**config.mk**
```make
export PLATFORM = ihp-sg13g2
export DESIGN_NAME = wb_aperture_decoder
export DESIGN_NICKNAME = d
export VERILOG_FILES = /design/src/rtl/wb_decode_pkg.sv /design/src/rtl/wb_timeout_counter.sv /design/src/rtl/wb_aperture_decoder.sv
export SDC_FILE = /design/constraint.sdc
export NUM_CORES = 1
export LEC_CHECK = 0
export ABC_AREA = 1
export BUFFER_PORTS_ARGS = -buffer_cell sg13g2_buf_2
export CORE_ASPECT_RATIO = 0.9
export CORE_UTILIZATION = 41
export CTS_CLUSTER_DIAMETER = 150
export DETAILED_ROUTE_END_ITERATION = 12
export PLACE_DENSITY_LB_ADDON = 0.05
export SKIP_CTS_REPAIR_TIMING = 1
export SYNTH_ARGS = -nofsm -noshare
export SYNTH_HDL_FRONTEND = slang
export SYNTH_SLANG_ARGS = --single-unit
```
**constraint.sdc**
```tcl
create_clock -name WBs_CLK_i -period 1.1 [get_ports WBs_CLK_i]
set_input_delay 0 -clock WBs_CLK_i [delete_from_list [all_inputs] [get_ports WBs_CLK_i]]
set_output_delay 0 -clock WBs_CLK_i [all_outputs]
set_load 0.01 [all_outputs]
```
**src/rtl/wb_decode_pkg.sv**
```systemverilog
// Shared types and constants for the Wishbone aperture decoder.
// Holds the FSM state enum, the bus data width and the base-address slice helper.
package wb_decode_pkg;

    localparam int DATA_W     = 32;
    localparam int MAX_SLAVES = 16;
    localparam int MAX_ADDR_W = 32;

    localparam logic [DATA_W-1:0] DEFAULT_READ_VALUE = 32'hBAD_FAB_AC;

    typedef enum logic [1:0] {
        ST_IDLE   = 2'd0,
        ST_ACTIVE = 2'd1,
        ST_RESP   = 2'd2
    } state_e;

    // Caller zero-extends the packed base list and truncates the result to its address width.
    function automatic logic [MAX_ADDR_W-1:0] base_slice(
        input logic [MAX_SLAVES*MAX_ADDR_W-1:0] bases,
        input int                               idx,
        input int                               aw
    );
        logic [MAX_SLAVES*MAX_ADDR_W-1:0] shifted;
        shifted = bases >> (idx * aw);
        return shifted[MAX_ADDR_W-1:0];
    endfunction

endpackage

```
**src/rtl/wb_timeout_counter.sv**
```systemverilog
// Up-counter with synchronous clear, count enable and terminal-count flag.
// Holds at the terminal value so it can never wrap while the owner is still waiting.
module wb_timeout_counter #(
    parameter int WIDTH    = 4,
    parameter int TERMINAL = 14
) (
    input  logic clk,
    input  logic rst,
    input  logic clr,
    input  logic en,
    output logic tc
);

    logic [WIDTH-1:0] cnt_q;
    logic [WIDTH-1:0] cnt_d;

    assign tc = (cnt_q == WIDTH'(TERMINAL));

    always_comb begin
        cnt_d = cnt_q;
        if (clr) begin
            cnt_d = '0;
        end else if (en && !tc) begin
            cnt_d = cnt_q + WIDTH'(1);
        end
    end

    always_ff @(posedge clk) begin
        if (rst) begin
            cnt_q <= '0;
        end else begin
            cnt_q <= cnt_d;
        end
    end

endmodule

```
**src/rtl/wb_aperture_decoder.sv**
```systemverilog
// Wishbone aperture decoder: per-slave cycle select, registered ack/data, miss and timeout termination.
// Optional error capture (irq pulse, failing address, saturating count) under WB_DECODE_ERR_CAPTURE_EN.
//
// state     | meaning
// ST_IDLE   | waiting for CYC&STB; decodes address, hit -> ACTIVE, miss -> RESP
// ST_ACTIVE | s_CYC_o[sel] driven; waiting for slave ack, timeout or master abort
// ST_RESP   | WBs_ACK_o high for this single cycle
module wb_aperture_decoder #(
    parameter int                                NUM_SLAVES         = 4,
    parameter int                                APERWIDTH          = 17,
    parameter int                                APERSIZE           = 10,
    parameter logic [NUM_SLAVES*APERWIDTH-1:0]   SLAVE_BASE_ADDRS   = {17'h05000, 17'h02000, 17'h01000, 17'h00000},
    parameter logic [wb_decode_pkg::DATA_W-1:0]  DEFAULT_READ_VALUE = wb_decode_pkg::DEFAULT_READ_VALUE,
    parameter int                                TIMEOUT_CNTR_WIDTH = 4,
    parameter int                                TIMEOUT_CYCLES     = 15
) (
    input  logic                                     WBs_CLK_i,
    input  logic                                     WBs_RST_i,
    input  logic [APERWIDTH-1:0]                     WBs_ADR_i,
    input  logic                                     WBs_CYC_i,
    input  logic                                     WBs_STB_i,
    output logic [wb_decode_pkg::DATA_W-1:0]         WBs_DAT_o,
    output logic                                     WBs_ACK_o,
    output logic [NUM_SLAVES-1:0]                    s_CYC_o,
    input  logic [NUM_SLAVES*wb_decode_pkg::DATA_W-1:0] s_DAT_i,
    input  logic [NUM_SLAVES-1:0]                    s_ACK_i,
    output logic                                     err_irq_o,
    output logic [APERWIDTH-1:0]                     err_addr_o,
    output logic [7:0]                               err_cnt_o
);

    import wb_decode_pkg::*;

    localparam int SEL_W   = (NUM_SLAVES > 1) ? $clog2(NUM_SLAVES) : 1;
    localparam int DEC_LSB = APERSIZE + 2;
    localparam logic [MAX_SLAVES*MAX_ADDR_W-1:0] BASES_EXT = (MAX_SLAVES*MAX_ADDR_W)'(SLAVE_BASE_ADDRS);

    state_e                  state_q, state_d;
    logic [SEL_W-1:0]        sel_q, sel_d;
    logic [NUM_SLAVES-1:0]   s_cyc_q, s_cyc_d;
    logic                    ack_q, ack_d;
    logic [DATA_W-1:0]       dat_q, dat_d;

    logic [NUM_SLAVES-1:0]   match;
    logic                    hit;
    logic [SEL_W-1:0]        hit_idx;
    logic [DATA_W-1:0]       s_dat_arr [NUM_SLAVES];
    logic                    req;
    logic                    slave_ack;
    logic                    tmo_tc;
    logic                    cnt_en;
    logic                    err_event;

    for (genvar g = 0; g < NUM_SLAVES; g++) begin : g_slave
        localparam logic [APERWIDTH-1:0] BASE = APERWIDTH'(base_slice(BASES_EXT, g, APERWIDTH));
        assign match[g]     = (WBs_ADR_i[APERWIDTH-1:DEC_LSB] == BASE[APERWIDTH-1:DEC_LSB]);
        assign s_dat_arr[g] = s_DAT_i[g*DATA_W +: DATA_W];
    end

    // Descending scan so the lowest matching index is the one left standing.
    always_comb begin
        hit     = 1'b0;
        hit_idx = '0;
        for (int i = NUM_SLAVES - 1; i >= 0; i--) begin
            if (match[i]) begin
                hit     = 1'b1;
                hit_idx = SEL_W'(i);
            end
        end
    end

    assign req       = WBs_CYC_i & WBs_STB_i;
    assign slave_ack = |(s_ACK_i & s_cyc_q);
    assign cnt_en    = (state_q == ST_ACTIVE);

    wb_timeout_counter #(
        .WIDTH    (TIMEOUT_CNTR_WIDTH),
        .TERMINAL (TIMEOUT_CYCLES - 1)
    ) u_tmo (
        .clk (WBs_CLK_i),
        .rst (WBs_RST_i),
        .clr (!cnt_en),
        .en  (cnt_en),
        .tc  (tmo_tc)
    );

    always_comb begin
        state_d   = state_q;
        sel_d     = sel_q;
        s_cyc_d   = s_cyc_q;
        ack_d     = 1'b0;
        dat_d     = dat_q;
        err_event = 1'b0;
        case (state_q)
            ST_IDLE: begin
                if (req) begin
                    if (hit) begin
                        sel_d   = hit_idx;
                        s_cyc_d = NUM_SLAVES'(1) << hit_idx;
                        state_d = ST_ACTIVE;
                    end else begin
                        dat_d     = DEFAULT_READ_VALUE;
                        ack_d     = 1'b1;
                        err_event = 1'b1;
                        state_d   = ST_RESP;
                    end
                end
            end
            ST_ACTIVE: begin
                // Abort beats ack: the master has already walked away from this cycle.
                if (!WBs_CYC_i) begin
                    s_cyc_d = '0;
                    state_d = ST_IDLE;
                end else if (slave_ack) begin
                    dat_d   = s_dat_arr[sel_q];
                    s_cyc_d = '0;
                    ack_d   = 1'b1;
                    state_d = ST_RESP;
                end else if (tmo_tc) begin
                    dat_d     = DEFAULT_READ_VALUE;
                    s_cyc_d   = '0;
                    ack_d     = 1'b1;
                    err_event = 1'b1;
                    state_d   = ST_RESP;
                end
            end
            ST_RESP: begin
                state_d = ST_IDLE;
            end
            default: begin
                s_cyc_d = '0;
                state_d = ST_IDLE;
            end
        endcase
    end

    always_ff @(posedge WBs_CLK_i) begin
        if (WBs_RST_i) begin
            state_q <= ST_IDLE;
            sel_q   <= '0;
            s_cyc_q <= '0;
            ack_q   <= 1'b0;
            dat_q   <= '0;
        end else begin
            state_q <= state_d;
            sel_q   <= sel_d;
            s_cyc_q <= s_cyc_d;
            ack_q   <= ack_d;
            dat_q   <= dat_d;
        end
    end

    assign WBs_DAT_o = dat_q;
    assign WBs_ACK_o = ack_q;
    assign s_CYC_o   = s_cyc_q;

`ifdef WB_DECODE_ERR_CAPTURE_EN
    logic                 err_irq_q, err_irq_d;
    logic [APERWIDTH-1:0] err_addr_q, err_addr_d;
    logic [7:0]           err_cnt_q, err_cnt_d;

    // Registered alongside ack_q so the irq pulse lands in the same cycle as WBs_ACK_o.
    always_comb begin
        err_irq_d  = err_event;
        err_addr_d = err_addr_q;
        err_cnt_d  = err_cnt_q;
        if (err_event) begin
            err_addr_d = WBs_ADR_i;
            if (err_cnt_q != 8'hFF) begin
                err_cnt_d = err_cnt_q + 8'd1;
            end
        end
    end

    always_ff @(posedge WBs_CLK_i) begin
        if (WBs_RST_i) begin
            err_irq_q  <= 1'b0;
            err_addr_q <= '0;
            err_cnt_q  <= '0;
        end else begin
            err_irq_q  <= err_irq_d;
            err_addr_q <= err_addr_d;
            err_cnt_q  <= err_cnt_d;
        end
    end

    assign err_irq_o  = err_irq_q;
    assign err_addr_o = err_addr_q;
    assign err_cnt_o  = err_cnt_q;
`else
    logic unused_sink;
    assign unused_sink = ^{err_event, WBs_ADR_i[DEC_LSB-1:0]};

    assign err_irq_o  = 1'b0;
    assign err_addr_o = '0;
    assign err_cnt_o  = '0;
`endif

endmodule
```
Yosys cells after proc, flatten, opt, wreduce, memory -nomap -nowiden

Index checks and enable logic that the tools add are counted.

Equality and inequality tests: 12
$add $sub $neg: 1
Magnitude comparators: 1
Reductions and logical operators: 11
Mux-type cells: 35
Shift-type cells: 1
Bitwise gates (word level): 5

Operators by type and width:

| kind                  | count |
|---|---|
| $mux W32              | 7 |
| $bmux W32 S2          | 1 |
| $pmux W32 S2          | 1 |
| $mux W4               | 5 |
| $mux W2               | 9 |
| $pmux W4 S3           | 1 |
| $mux W1               | 9 |
| $ne A2 B2 Y1 const B  | 4 |
| $eq A5 B1 Y1 const B  | 1 |
| $eq A5 B2 Y1 const B  | 1 |
| $eq A5 B3 Y1 const B  | 1 |
| $logic_not A5 Y1      | 1 |
| $reduce_and A5 Y1     | 1 |
| $add A4 B1 Y4 const B | 1 |
| $and A4 B4 Y4         | 1 |
| $eq A4 B4 Y1 const B  | 1 |
| $ne A4 B3 Y1 const B  | 1 |
| $pmux W2 S2           | 1 |
| $reduce_and A4 Y1     | 1 |
| $reduce_or A4 Y1      | 1 |
| $shl A1 B2 Y4 const A | 1 |
| $ge A3 B3 Y1 const B  | 1 |
| $ne A3 B2 Y1 const B  | 1 |
| $not A2 Y3            | 1 |
| other kinds (12)      | 13 |

Output and inout port bits: 63
Bits in registers: 45
Word-level logic and storage cells: 72
Bits of input ports: 153

Logic depth before layout (Yosys ltp)

Gate-level depths: netlist of run 1.

Depth after elaboration: 9
Depth in mapped cells: 11
Mapped depth without buffers: 9

By module

A second synthesis of run 1 with hierarchy kept.

Cells, all modules: 500
Area total of the unflattened synthesis: 6374.0 um^2

By module, submodules not included:

| module              | sequential area each (um^2) | area an instance (um^2) | times used | cells an instance |
|---|---|---|---|---|
| wb_aperture_decoder | 2008.5                      | 5993.0                  | 1          | 476 |
| wb_timeout_counter  | 196.0                       | 381.0                   | 1          | 24 |

Worst setup path after synthesis of run 1

No wires, ideal clock.

Path type: register to register
From: register s_cyc_q[0] (netlist: s_CYC_o[0])
To: register dat_q[0] (netlist: WBs_DAT_o[0])
Setup time: 119 ps
Period minus slack after synthesis: 965 ps
Arrival: 846 ps
Slack: 135 ps
Stages on the path, launching flop included: 11
Path buffers: 2
Data required time: 981 ps
Path through: dfrbpq_1 > nand2_1 > nand2_2 > nor2_2 > nand2_2 > nand2_2 > nand2_2 > buf_16 > buf_16 > o21ai_1 > nor2b_2

Word-level cells in the longest chain between the ends: 5
Elaborated cells between the ends (all ways): 7
Classes of those cells: 1 x eq/ne; 3 x mux; 1 x bitwise; 2 x reduce/logical

Ends and longest elaborated chain:

| element                  | line                       | RTL |
|---|---|---|
| start: declaration       | wb_aperture_decoder.sv:40  | `logic [NUM_SLAVES-1:0] s_cyc_q, s_cyc_d;` |
| start signal: assignment | wb_aperture_decoder.sv:147 | `s_cyc_q <= s_cyc_d;` |
| $and A4 B4 Y4 *          | wb_aperture_decoder.sv:73  | `assign slave_ack = \|(s_ACK_i & s_cyc_q);` |
| $reduce_or A4 Y1 *       | wb_aperture_decoder.sv:73  |  |
| $mux W32                 | wb_aperture_decoder.sv:114 | `end else if (slave_ack) begin` |
| $mux W32                 | wb_aperture_decoder.sv:111 | `if (!WBs_CYC_i) begin` |
| $pmux W32 S2             | wb_aperture_decoder.sv:94  | `case (state_q)` |
| end signal: assignment   | wb_aperture_decoder.sv:149 | `dat_q <= dat_d;` |
| end: declaration         | wb_aperture_decoder.sv:42  | `logic [DATA_W-1:0] dat_q, dat_d;` |

Mark *: on every way between the ends. The rest lies on a longest branch, timed or not. The select of a mux whose other input is x is not followed.
A chain may end at the register's enable or synchronous reset.

Final worst setup path of run 1

From: register s_cyc_q[1] (netlist: s_CYC_o[1])
To: register dat_q[10] (netlist: WBs_DAT_o[10])

The elaborated chain is that of the path after synthesis.

==> results.py, run 1 <==
metrics = {
    "route": {
        "ant_nets": 0,
        "drc": 0,
        "num_vias": 3888,
        "wl_metal2_um": 9950,
        "wl_metal4_um": 409,
        "dr.max_layer_used": "Metal5",
        "wl_per_cell_um": 22.99,
        "drtPass1Iterations": 4,
        "wl_metal3_um": 7940,
        "vias_per_cell": 4.884,
        "drt_wl_total_um": 18300,
        "drt_iter0_drc": 206,
    },
    "timing": {
        "rsz0062_at_grt": "yes",
        "relSlewSlack": 0.8971,
        "fin_crit_sh": 0.9664,
        "drv_fanout": 0,
        "clock_skew_ns": 0.003349,
        "min_period_ns": 1.063,
        "hold_violations": 0,
        "final-setup-viol-count": 0,
        "drv_slew": 0,
        "tightest_slew_ns": 0.2580,
        "max_freq_mhz": 940.7,
    },
    "synthesis": {
        "synth_cell_types": 30,
        "synthMuxAreaShare": 0,
        "synth_comb_area_leader": "simple AND/OR/NAND/NOR gates",
        "syn-instance-count": 521,
        "synthFlopType": "dfrbpq_1",
        "ys_seq_area_frac": 0.3231,
        "ys_ff_latch": 45,
        "synthDominantCellAreaShare": 0.3231,
        "synth_largest_area_cell": "dfrbpq_1",
        "syn-mean-instance-area_um2": 13.10,
        "synth.top_cells.by_count": "o21ai_1 (80), dfrbpq_1 (45), nand2_1 (44), inv_1 (43)",
        "synth_xor_area_frac": 0.002127,
        "synth-compound-area-share": 0.1662,
        "netlist_area_um2": 6824,
        "synth.most_common_cell": "o21ai_1",
        "synthSimpleGateAreaFrac": 0.3366,
        "yosys_warnings": 1,
        "ys_top_cells_by_area": "dfrbpq_1 (32%), o21ai_1 (11%), nor2_2 (6.1%)",
    },
    "global_route": {
        "grt_max_degree": 9,
        "antenna_found_initial": 0,
        "track_usage": 0.09043,
        "grt_overflow": 0,
        "grt_pass1_vias": 4151,
        "grt_pass1_wl_um": 27040,
    },
    "clocking": {
        "htreeDepth": 3,
        "clk_path_buf_depth": 2,
        "clk_pin_slew_ns": 0.05,
        "cts-root-buf": "buf_4",
        "insertion_delay_ns": 0.23,
        "clock-sinks": 45,
        "numCtsBuffers": 9,
        "cts_tree": "built",
    },
    "pwr": {
        "p_leak_nw": 490.4,
        "peakVddDrop_uv": 7865,
        "power_mw": 3.727,
        "powerDensity_nw_per_um2": 399.9,
    },
    "die": {
        "tap_cells": 0,
        "initial_core_util": 0.4168,
        "core-area_um2": 16370,
        "dieArea_um2": 26910,
        "num_rows": 32,
        "die_y_um": 157.4,
        "die_w_um": 171.0,
        "io_pins": 216,
    },
    "worst_setup_path": {
        "crit_fanout": 8,
        "critPathArrivalTime_ns": 1.18,
        "worstSetupStartpointType": "flop",
        "worstPathRequired_ns": 1.22,
        "cp-end-kind": "flop",
        "crit_type": "reg -> reg",
    },
    "layout": {
        "multi_input_area_um2": 3485,
        "seq_area_um2": 2215,
        "drive_above_1_share": 0.4196,
        "syn2layout_area_growth_pct": 36.59,
        "final_net_count": 948,
        "antenna_cells": 0,
        "final_cells": 796,
        "fillers": 1002,
    },
    "placement": {
        "io_buffers": 177,
        "dp_cells": 772,
        "place_congestion": 0.6080,
        "dp_hpwl_um": 15460,
    },
    "outcome": {
        "status": "finished clean",
    },
    "flow_run": {
        "max_cap_viol_count": 0,
    },
    "worst_hold_path": {
        "hold_class": "in -> reg",
    },
}
## flip-flops by register name (all words and copies together), names as in the netlist
name and count:
WBs_ACK_o 1, s_CYC_o 4, state_q 2, sel_q 2
WBs_DAT_o 32, u_tmo.cnt_q 4
## per-layer routing
layer / track usage / up-vias
Metal5: 0 / -
Metal4: 0.001030 / 2
Metal3: 0.1411 / 64
Metal2: 0.2296 / 1657
Metal1: - / 2165
## area by class of cell
| type | instances | share of cell area |
|---|---|---|
| Clock buffer | 9 | 0.01402 |
| Tie cell | 71 | 0.05529 |
| Sequential cell | 45 | 0.2377 |
| Inverter | 48 | 0.03348 |
| Timing Repair Buffer | 257 | 0.2838 |
| Clock inverter | 3 | 0.001752 |
| Multi-Input combinational cell | 363 | 0.3740 |
## worst max-delay path, stage by stage (launching register included)
cell and delay (ns):
dfrbpq_2 0.20, nand2_2 0.03, nand2_2 0.05, nor2_2 0.10, nand2_2 0.08, nand2_2 0.04
nand2_2 0.07, buf_8 0.11, buf_4 0.10, o21ai_1 0.12, nor2b_2 0.05
## report_power, final
part / total, mW / switching [mW] / internal (mW)
logic: 0.683 / 0.324 / 0.358
registers: 2.35 / 0.0341 / 2.32
clock network: 0.692 / 0.382 / 0.309
total: 3.73 / 0.741 / 2.99
## layout by cell type (no fill, tap or decap)
cell           count
a21oi_1           35
a21oi_2            7
and2_1             1
and3_1             1
buf_1             37
buf_16             1
buf_2            191
buf_4             15
buf_8             21
dfrbpq_1          39
dfrbpq_2           6
dlygate4sd3_1      1
inv_1             46
inv_16             1
inv_2              2
inv_4              1
inv_8              1
nand2_1           37
nand2_2           25
nand2b_1          33
nand3_1           38
nand3b_1           1
nand4_1            2
nor2_1            31
nor2_2            39
nor2b_1            8
nor2b_2            8
nor3_2            16
o21ai_1           80
tiehi             45
tielo             26
xor2_1             1
## path summary, 6_finish.rpt
path	start	end	slack [ns]	depth (start not counted)
setup / recovery	s_CYC_o[1]	WBs_DAT_o[10]	0.04	10
hold / removal	WBs_ADR_i[14]	s_CYC_o[3]	0.02	5
setup reg to reg	s_CYC_o[1]	WBs_DAT_o[10]	0.04	10
hold reg to reg	u_tmo.cnt_q[3]	u_tmo.cnt_q[3]	0.30	2
## logic make-up after synthesis
logic type | Yosys count
buffers and inverters | 111
AO/OA/AOI/OAI | 122
other | 2
flip-flops | 45
AND/OR/NAND/NOR | 240
XOR/XNOR | 1
## through the flow
| stage | hold WS [ns] | TNS [ns] | cell area (µm²) | worst slack, ns | util |
|---|---|---|---|---|---|
| after global routing | 0.02891 | -0.2473 | 9321 | -0.03490 | 0.5693 |
| after CTS | -0.05126 | -1.680 | 9001 | -0.1788 | 0.5498 |
| final | 0.02470 | 0 | 9321 | 0.03700 | 0.5693 |
| after floorplan | 0.1661 | 0 | 7325 | 0.1348 | - |
| after global placement | 0.2061 | -0.3268 | 8840 | -0.04071 | 0.5399 |
| after detailed placement | 0.2029 | -1.229 | 8854 | -0.1501 | 0.5408 |
Power figures use the tool's default switching activity.
==> inputs of run 2 (changes only) <==
--- a/config.mk
+++ b/config.mk
@@ -5,12 +5,12 @@
 export SDC_FILE = /design/constraint.sdc
 export NUM_CORES = 1
 export LEC_CHECK = 0
-export ABC_AREA = 1
 export BUFFER_PORTS_ARGS = -buffer_cell sg13g2_buf_2
 export CORE_ASPECT_RATIO = 0.9
 export CORE_UTILIZATION = 41
 export CTS_CLUSTER_DIAMETER = 150
 export DETAILED_ROUTE_END_ITERATION = 12
+export MAX_ROUTING_LAYER = Metal4
 export PLACE_DENSITY_LB_ADDON = 0.05
 export SKIP_CTS_REPAIR_TIMING = 1
 export SYNTH_ARGS = -nofsm -noshare
==> run 2 against run 1 <==
Compared with the run above:
- setup slack better by 0.024 ns
- sequential share of layout area grew 4.0 points
- synthesized area is 17% lower
- clock skew up 0.0023 ns
- sequential power shrank 2%
- count of clock-buffer cells in the layout unchanged
- design area is 15% lower
- worst hold slack got worse by 0.012 ns
- clock power shrank 1%
- register-to-register slack better by 0.02 ns
==> results.py, run 2 <==
metrics = {
    "outcome": {
        "status": "finished clean",
    },
    "timing": {
        "fin_crit_sh": 0.9449,
        "final-setup-viol-count": 0,
        "max_freq_mhz": 962.2,
        "clock_skew_ns": 0.005697,
        "finalHoldWorstSlack_ns": 0.01311,
        "rsz0062_at_grt": "yes",
        "hold_violations": 0,
        "min_period_ns": 1.039,
        "drv_slew": 0,
        "relSlewSlack": 0.8794,
        "setup_ws_ns": 0.06066,
        "drv_fanout": 0,
        "tightest_slew_ns": 0.3023,
    },
    "die": {
        "die_w_um": 159.1,
        "initial_core_util": 0.4187,
        "die_y_um": 146.7,
        "core-area_um2": 13580,
        "tap_cells": 0,
        "dieArea_um2": 23340,
        "num_rows": 29,
        "io_pins": 216,
    },
    "synthesis": {
        "ys_top_cells_by_area": "dfrbpq_1 (39%), mux4_1 (21%), a221oi_1 (5.4%)",
        "synth_cell_types": 32,
        "synthDominantCellAreaShare": 0.3878,
        "synth.top_cells.by_count": "dfrbpq_1 (45), buf_1 (36), mux4_1 (32), a21oi_1 (27)",
        "ys_ff_latch": 45,
        "synth-compound-area-share": 0.1458,
        "syn-mean-instance-area_um2": 18.52,
        "synth_largest_area_cell": "dfrbpq_1",
        "yosys_warnings": 1,
        "synth_comb_area_leader": "multiplexers",
        "netlist_area_um2": 5685,
        "synthFlopType": "dfrbpq_1",
        "synthMuxAreaShare": 0.2177,
        "synthSimpleGateAreaFrac": 0.1155,
        "ys_seq_area_frac": 0.3878,
        "synth.most_common_cell": "dfrbpq_1",
        "synth_xor_area_frac": 0.007661,
        "syn-instance-count": 307,
    },
    "pwr": {
        "peakVddDrop_uv": 15830,
        "p_leak_nw": 390.5,
        "powerDensity_nw_per_um2": 440.0,
        "power_mw": 3.502,
    },
    "layout": {
        "final_cells": 567,
        "antenna_cells": 0,
        "largest_reg_flops": 32,
        "syn2layout_area_growth_pct": 39.99,
        "drive_above_1_share": 0.3898,
        "final_area_um2": 7958,
        "final_cell_mix": "buf_2 (188), tiehi (45), dfrbpq_1 (43)",
        "final_net_count": 719,
        "final_common_cell": "buf_2",
    },
    "worst_hold_path": {
        "hold_class": "in -> reg",
    },
    "worst_setup_path": {
        "crit_type": "reg -> reg",
        "worstPathCellList": "a22oi_1 -> and2_1 -> a21o_1 -> buf_4 -> a221oi_1",
        "worstPathRequired_ns": 1.19,
        "worstSetupStartpointType": "flop",
        "critPathBufInv": 1,
        "worst_path_max_delay_cell": "dfrbpq_1",
        "crit_fanout": 8,
        "critPathArrivalTime_ns": 1.13,
        "cp-end-kind": "flop",
        "rrSetupSlack_ns": 0.06,
        "slowest_delay_ns": 0.21,
        "crit_family": "compound AO/OA/AOI/OAI gates",
    },
    "clocking": {
        "clock-sinks": 45,
        "numCtsBuffers": 9,
        "insertion_delay_ns": 0.23,
        "clk_path_buf_depth": 2,
        "cts-root-buf": "buf_4",
        "htreeDepth": 3,
        "clk_pin_slew_ns": 0.05,
        "cts_tree": "built",
    },
    "global_route": {
        "track_usage": 0.1223,
        "grt_overflow": 0,
        "grt_pass1_wl_um": 23160,
        "grt_max_degree": 9,
        "grt_pass1_vias": 3389,
        "antenna_found_initial": 0,
    },
    "placement": {
        "place_congestion": 0.7490,
        "io_buffers": 177,
        "dp_cells": 549,
        "dp_slack_ns": -0.006987,
        "placed_cell_area_um2": 7673,
        "dp_hpwl_um": 13280,
    },
    "route": {
        "wl_metal2_um": 8908,
        "wl_metal4_um": 149,
        "wl_per_cell_um": 27.78,
        "drtPass1Iterations": 4,
        "num_vias": 3021,
        "drt_iter0_drc": 169,
        "vias_per_cell": 5.328,
        "drt_wl_total_um": 15750,
        "wl_metal3_um": 6691,
        "ant_nets": 0,
        "drc": 0,
    },
    "flow_run": {
        "max_cap_viol_count": 0,
    },
}
==> run 2: changes by cell type in the layout (fill, tap and decap cells not counted), moves of 16 or more <==
| cell | before | now |
|---|---|---|
| o21ai_1 | 80 | 23 |
| nor2_2 | 39 | 1 |
| nand2_1 | 37 | 4 |
| nand2b_1 | 33 | 0 |
| mux4_1 | 0 | 32 |
| nand2_2 | 25 | 0 |
| nor2_1 | 31 | 7 |
| a221oi_1 | 0 | 21 |
| inv_1 | 46 | 26 |
| nand3_1 | 38 | 21 |
| buf_8 | 21 | 5 |
==> run 2: metal layers <==
metal	part of all wire	vias to the layer above	global-route usage
Metal5	0	-	-
Metal4	0.0095	0	0
Metal3	0.42	36	0.1367
Metal2	0.57	1346	0.2253
Metal1	-	1639	-
==> run 2: worst register-to-register path, delay by kind of cell (launching register included) <==
kind,cells,stage delay [ns]
buffers and inverters,1,0.12
and+or+nand+nor,1,0.12
DFF,1,0.21
AOI/OAI and AO/OA,3,0.44
==> run 2: logic make-up after synthesis <==
kind of cell    after synthesis
compound gates               77
buf+inv                      77
simple gates                 70
flops                        45
mux                          33
xor+xnor                      3
other cells                   2
==> run 2: stage by stage <==
step	setup TNS [ns]	utilization
CTS	-0.1824	0.5760
detailed placement	-0.01786	0.5652
finish	0	0.5862
global route	-0.6031	0.5862
floorplan	0	-
global placement	0	0.5652
==> run 2: power by group <==
part / internal (mW) / total, mW / switching, mW
Combinational: 0.283 / 0.518 / 0.235
Clock: 0.309 / 0.684 / 0.375
Sequential: 2.28 / 2.30 / 0.0214
Total: 2.87 / 3.50 / 0.631
==> run 2: final cells by class <==
| cell class | instances | area, µm² |
|---|---|---|
| Clock buffer | 9 | 130.6 |
| Multi-Input combinational cell | 183 | 2796 |
| Timing Repair Buffer | 233 | 2166 |
| Clock inverter | 3 | 16.33 |
| Inverter | 23 | 125.2 |
| Fill cell | 782 | 5617 |
| Tie cell | 71 | 515.3 |
| Sequential cell | 45 | 2208 |
==> run 2: final timing paths <==
check,to,depth (start not counted),start
setup / recovery,WBs_DAT_o[5],5,s_CYC_o[3]
hold / removal,WBs_DAT_o[21],4,WBs_RST_i
setup reg to reg,WBs_DAT_o[5],5,s_CYC_o[3]
hold reg to reg,WBs_DAT_o[23],2,WBs_DAT_o[23]
==> inputs of run 3 (changes only) <==
--- a/config.mk
+++ b/config.mk
@@ -6,7 +6,7 @@
 export NUM_CORES = 1
 export LEC_CHECK = 0
 export BUFFER_PORTS_ARGS = -buffer_cell sg13g2_buf_2
-export CORE_ASPECT_RATIO = 0.9
+export CORE_ASPECT_RATIO = 0.75
 export CORE_UTILIZATION = 41
 export CTS_CLUSTER_DIAMETER = 150
 export DETAILED_ROUTE_END_ITERATION = 12
==> run 3 against run 2 <==
Compared with the run above:
- setup slack worse by 0.0038 ns
- flip-flop and latch count unchanged
- first-iteration DRC count is 27% lower
- wire length is 1.5% lower
- worst hold slack better by 0.044 ns
- clock power rose by 2%
- total power up 0.71%
- sequential share of layout area is 0.25 points lower
- highest routed layer unchanged
==> results.py, run 3 (synthesis results as in run 2) <==
metrics = {
    "layout": {
        "final_common_cell": "buf_2",
        "largest_reg_flops": 32,
        "final_net_count": 715,
        "antenna_cells": 0,
        "final_util": 0.6042,
        "drive_above_1_share": 0.4139,
        "final_area_um2": 8038,
        "syn2layout_area_growth_pct": 41.40,
        "final_cell_mix": "buf_2 (189), tiehi (45), dfrbpq_1 (42)",
    },
    "clocking": {
        "cts-root-buf": "buf_4",
        "clock-sinks": 45,
        "clk_pin_slew_ns": 0.05,
        "cts_tree": "built",
        "htreeDepth": 3,
        "insertion_delay_ns": 0.23,
        "numCtsBuffers": 9,
        "clk_path_buf_depth": 2,
    },
    "global_route": {
        "grt_overflow": 0,
        "grt_max_degree": 9,
        "track_usage": 0.1204,
        "grt_pass1_wl_um": 23000,
        "antenna_found_initial": 0,
        "grt_pass1_vias": 3335,
    },
    "die": {
        "tap_cells": 0,
        "core-area_um2": 13300,
        "io_pins": 216,
        "initial_core_util": 0.4273,
        "die_y_um": 137.0,
        "die_w_um": 171.0,
        "num_rows": 26,
        "dieArea_um2": 23420,
    },
    "timing": {
        "drv_fanout": 0,
        "hold_violations": 0,
        "min_period_ns": 1.043,
        "final-setup-viol-count": 0,
        "clock_skew_ns": 0.007077,
        "drv_slew": 0,
        "relSlewSlack": 0.8667,
        "fin_crit_sh": 0.9483,
        "rsz0062_at_grt": "yes",
        "finalHoldWorstSlack_ns": 0.05740,
        "tightest_slew_ns": 0.3343,
        "max_freq_mhz": 958.6,
    },
    "worst_setup_path": {
        "worstPathCellList": "nand3b_1 -> nor2_2 -> buf_2 -> buf_8 -> a21oi_2 -> a221oi_1",
        "crit_type": "reg -> reg",
        "slowest_delay_ns": 0.20,
        "cp-end-kind": "flop",
        "crit_fanout": 8,
        "worst_path_max_delay_cell": "dfrbpq_2",
        "worstPathRequired_ns": 1.19,
        "critPathBufInv": 2,
        "crit_family": "simple AND/OR/NAND/NOR gates",
        "critPathArrivalTime_ns": 1.13,
        "worstSetupStartpointType": "flop",
    },
    "route": {
        "wl_per_cell_um": 27.56,
        "drc": 0,
        "ant_nets": 0,
        "vias_per_cell": 5.272,
        "drtPass1Iterations": 4,
        "drt_iter0_drc": 124,
        "num_vias": 2968,
        "drt_wl_total_um": 15520,
    },
    "worst_hold_path": {
        "hold_class": "in -> reg",
    },
    "placement": {
        "place_congestion": 0.7441,
        "dp_hpwl_um": 13000,
        "io_buffers": 177,
        "placed_cell_area_um2": 7664,
    },
    "pwr": {
        "p_leak_nw": 380.7,
        "powerDensity_nw_per_um2": 438.7,
        "peakVddDrop_uv": 9056,
        "power_mw": 3.526,
    },
    "flow_run": {
        "max_cap_viol_count": 0,
    },
    "outcome": {
        "status": "finished clean",
    },
}
==> run 3: cell types whose count changed in the layout (fill, tap and decap cells not counted), sizes merged <==
cell / before / now
buf: 241 / 236
dlygate4sd3: 1 / 2
==> run 3: tightest hold or removal path: stages <==
cell     delay [ns]
buf_2          0.06
nor3_1         0.06
nand4_1        0.06
nand3_1        0.07
==> run 3: where the power goes <==
part	internal, mW	total, mW	switching, mW
registers	2.28	2.30	0.0218
clock network	0.309	0.697	0.387
logic	0.294	0.530	0.236
==> run 3: through the flow <==
step	worst slack, ns	instances	setup TNS, ns
2_1_floorplan	0.08166	376	0
3_3_place_gp	0.02400	540	0
3_5_place_dp	0.006181	540	0
4_1_cts	-0.02283	552	-0.1165
5_1_grt	-0.01669	563	-0.09108
6_report	0.05682	563	0
==> run 3: path summary, 6_finish.rpt <==
kind | from | end | slack (ns) | cells past startpoint
hold reg to reg | WBs_DAT_o[3] | WBs_DAT_o[3] | 0.33 | 2
setup reg to reg | state_q[1] | WBs_DAT_o[7] | 0.06 | 6
setup / recovery | state_q[1] | WBs_DAT_o[7] | 0.06 | 6
hold / removal | WBs_ADR_i[16] | s_CYC_o[1] | 0.06 | 4
==> run 3: cell type report <==
cell class / instances / area, µm²
Clock buffer: 9 / 130.6
Timing Repair Buffer: 229 / 2223
Fill cell: 706 / 5265
Clock inverter: 3 / 16.33
Multi-Input combinational cell: 183 / 2818
Inverter: 23 / 125.2
Sequential cell: 45 / 2210
Tie cell: 71 / 515.3
==> run 3: layer usage <==
metal   vias to the layer above  track usage  wire length, µm
Metal2                     1322       0.2005             8229
Metal5                        -            -                0
Metal1                     1630            -                -
Metal3                       16       0.1525             7216
Metal4                        0            0               70
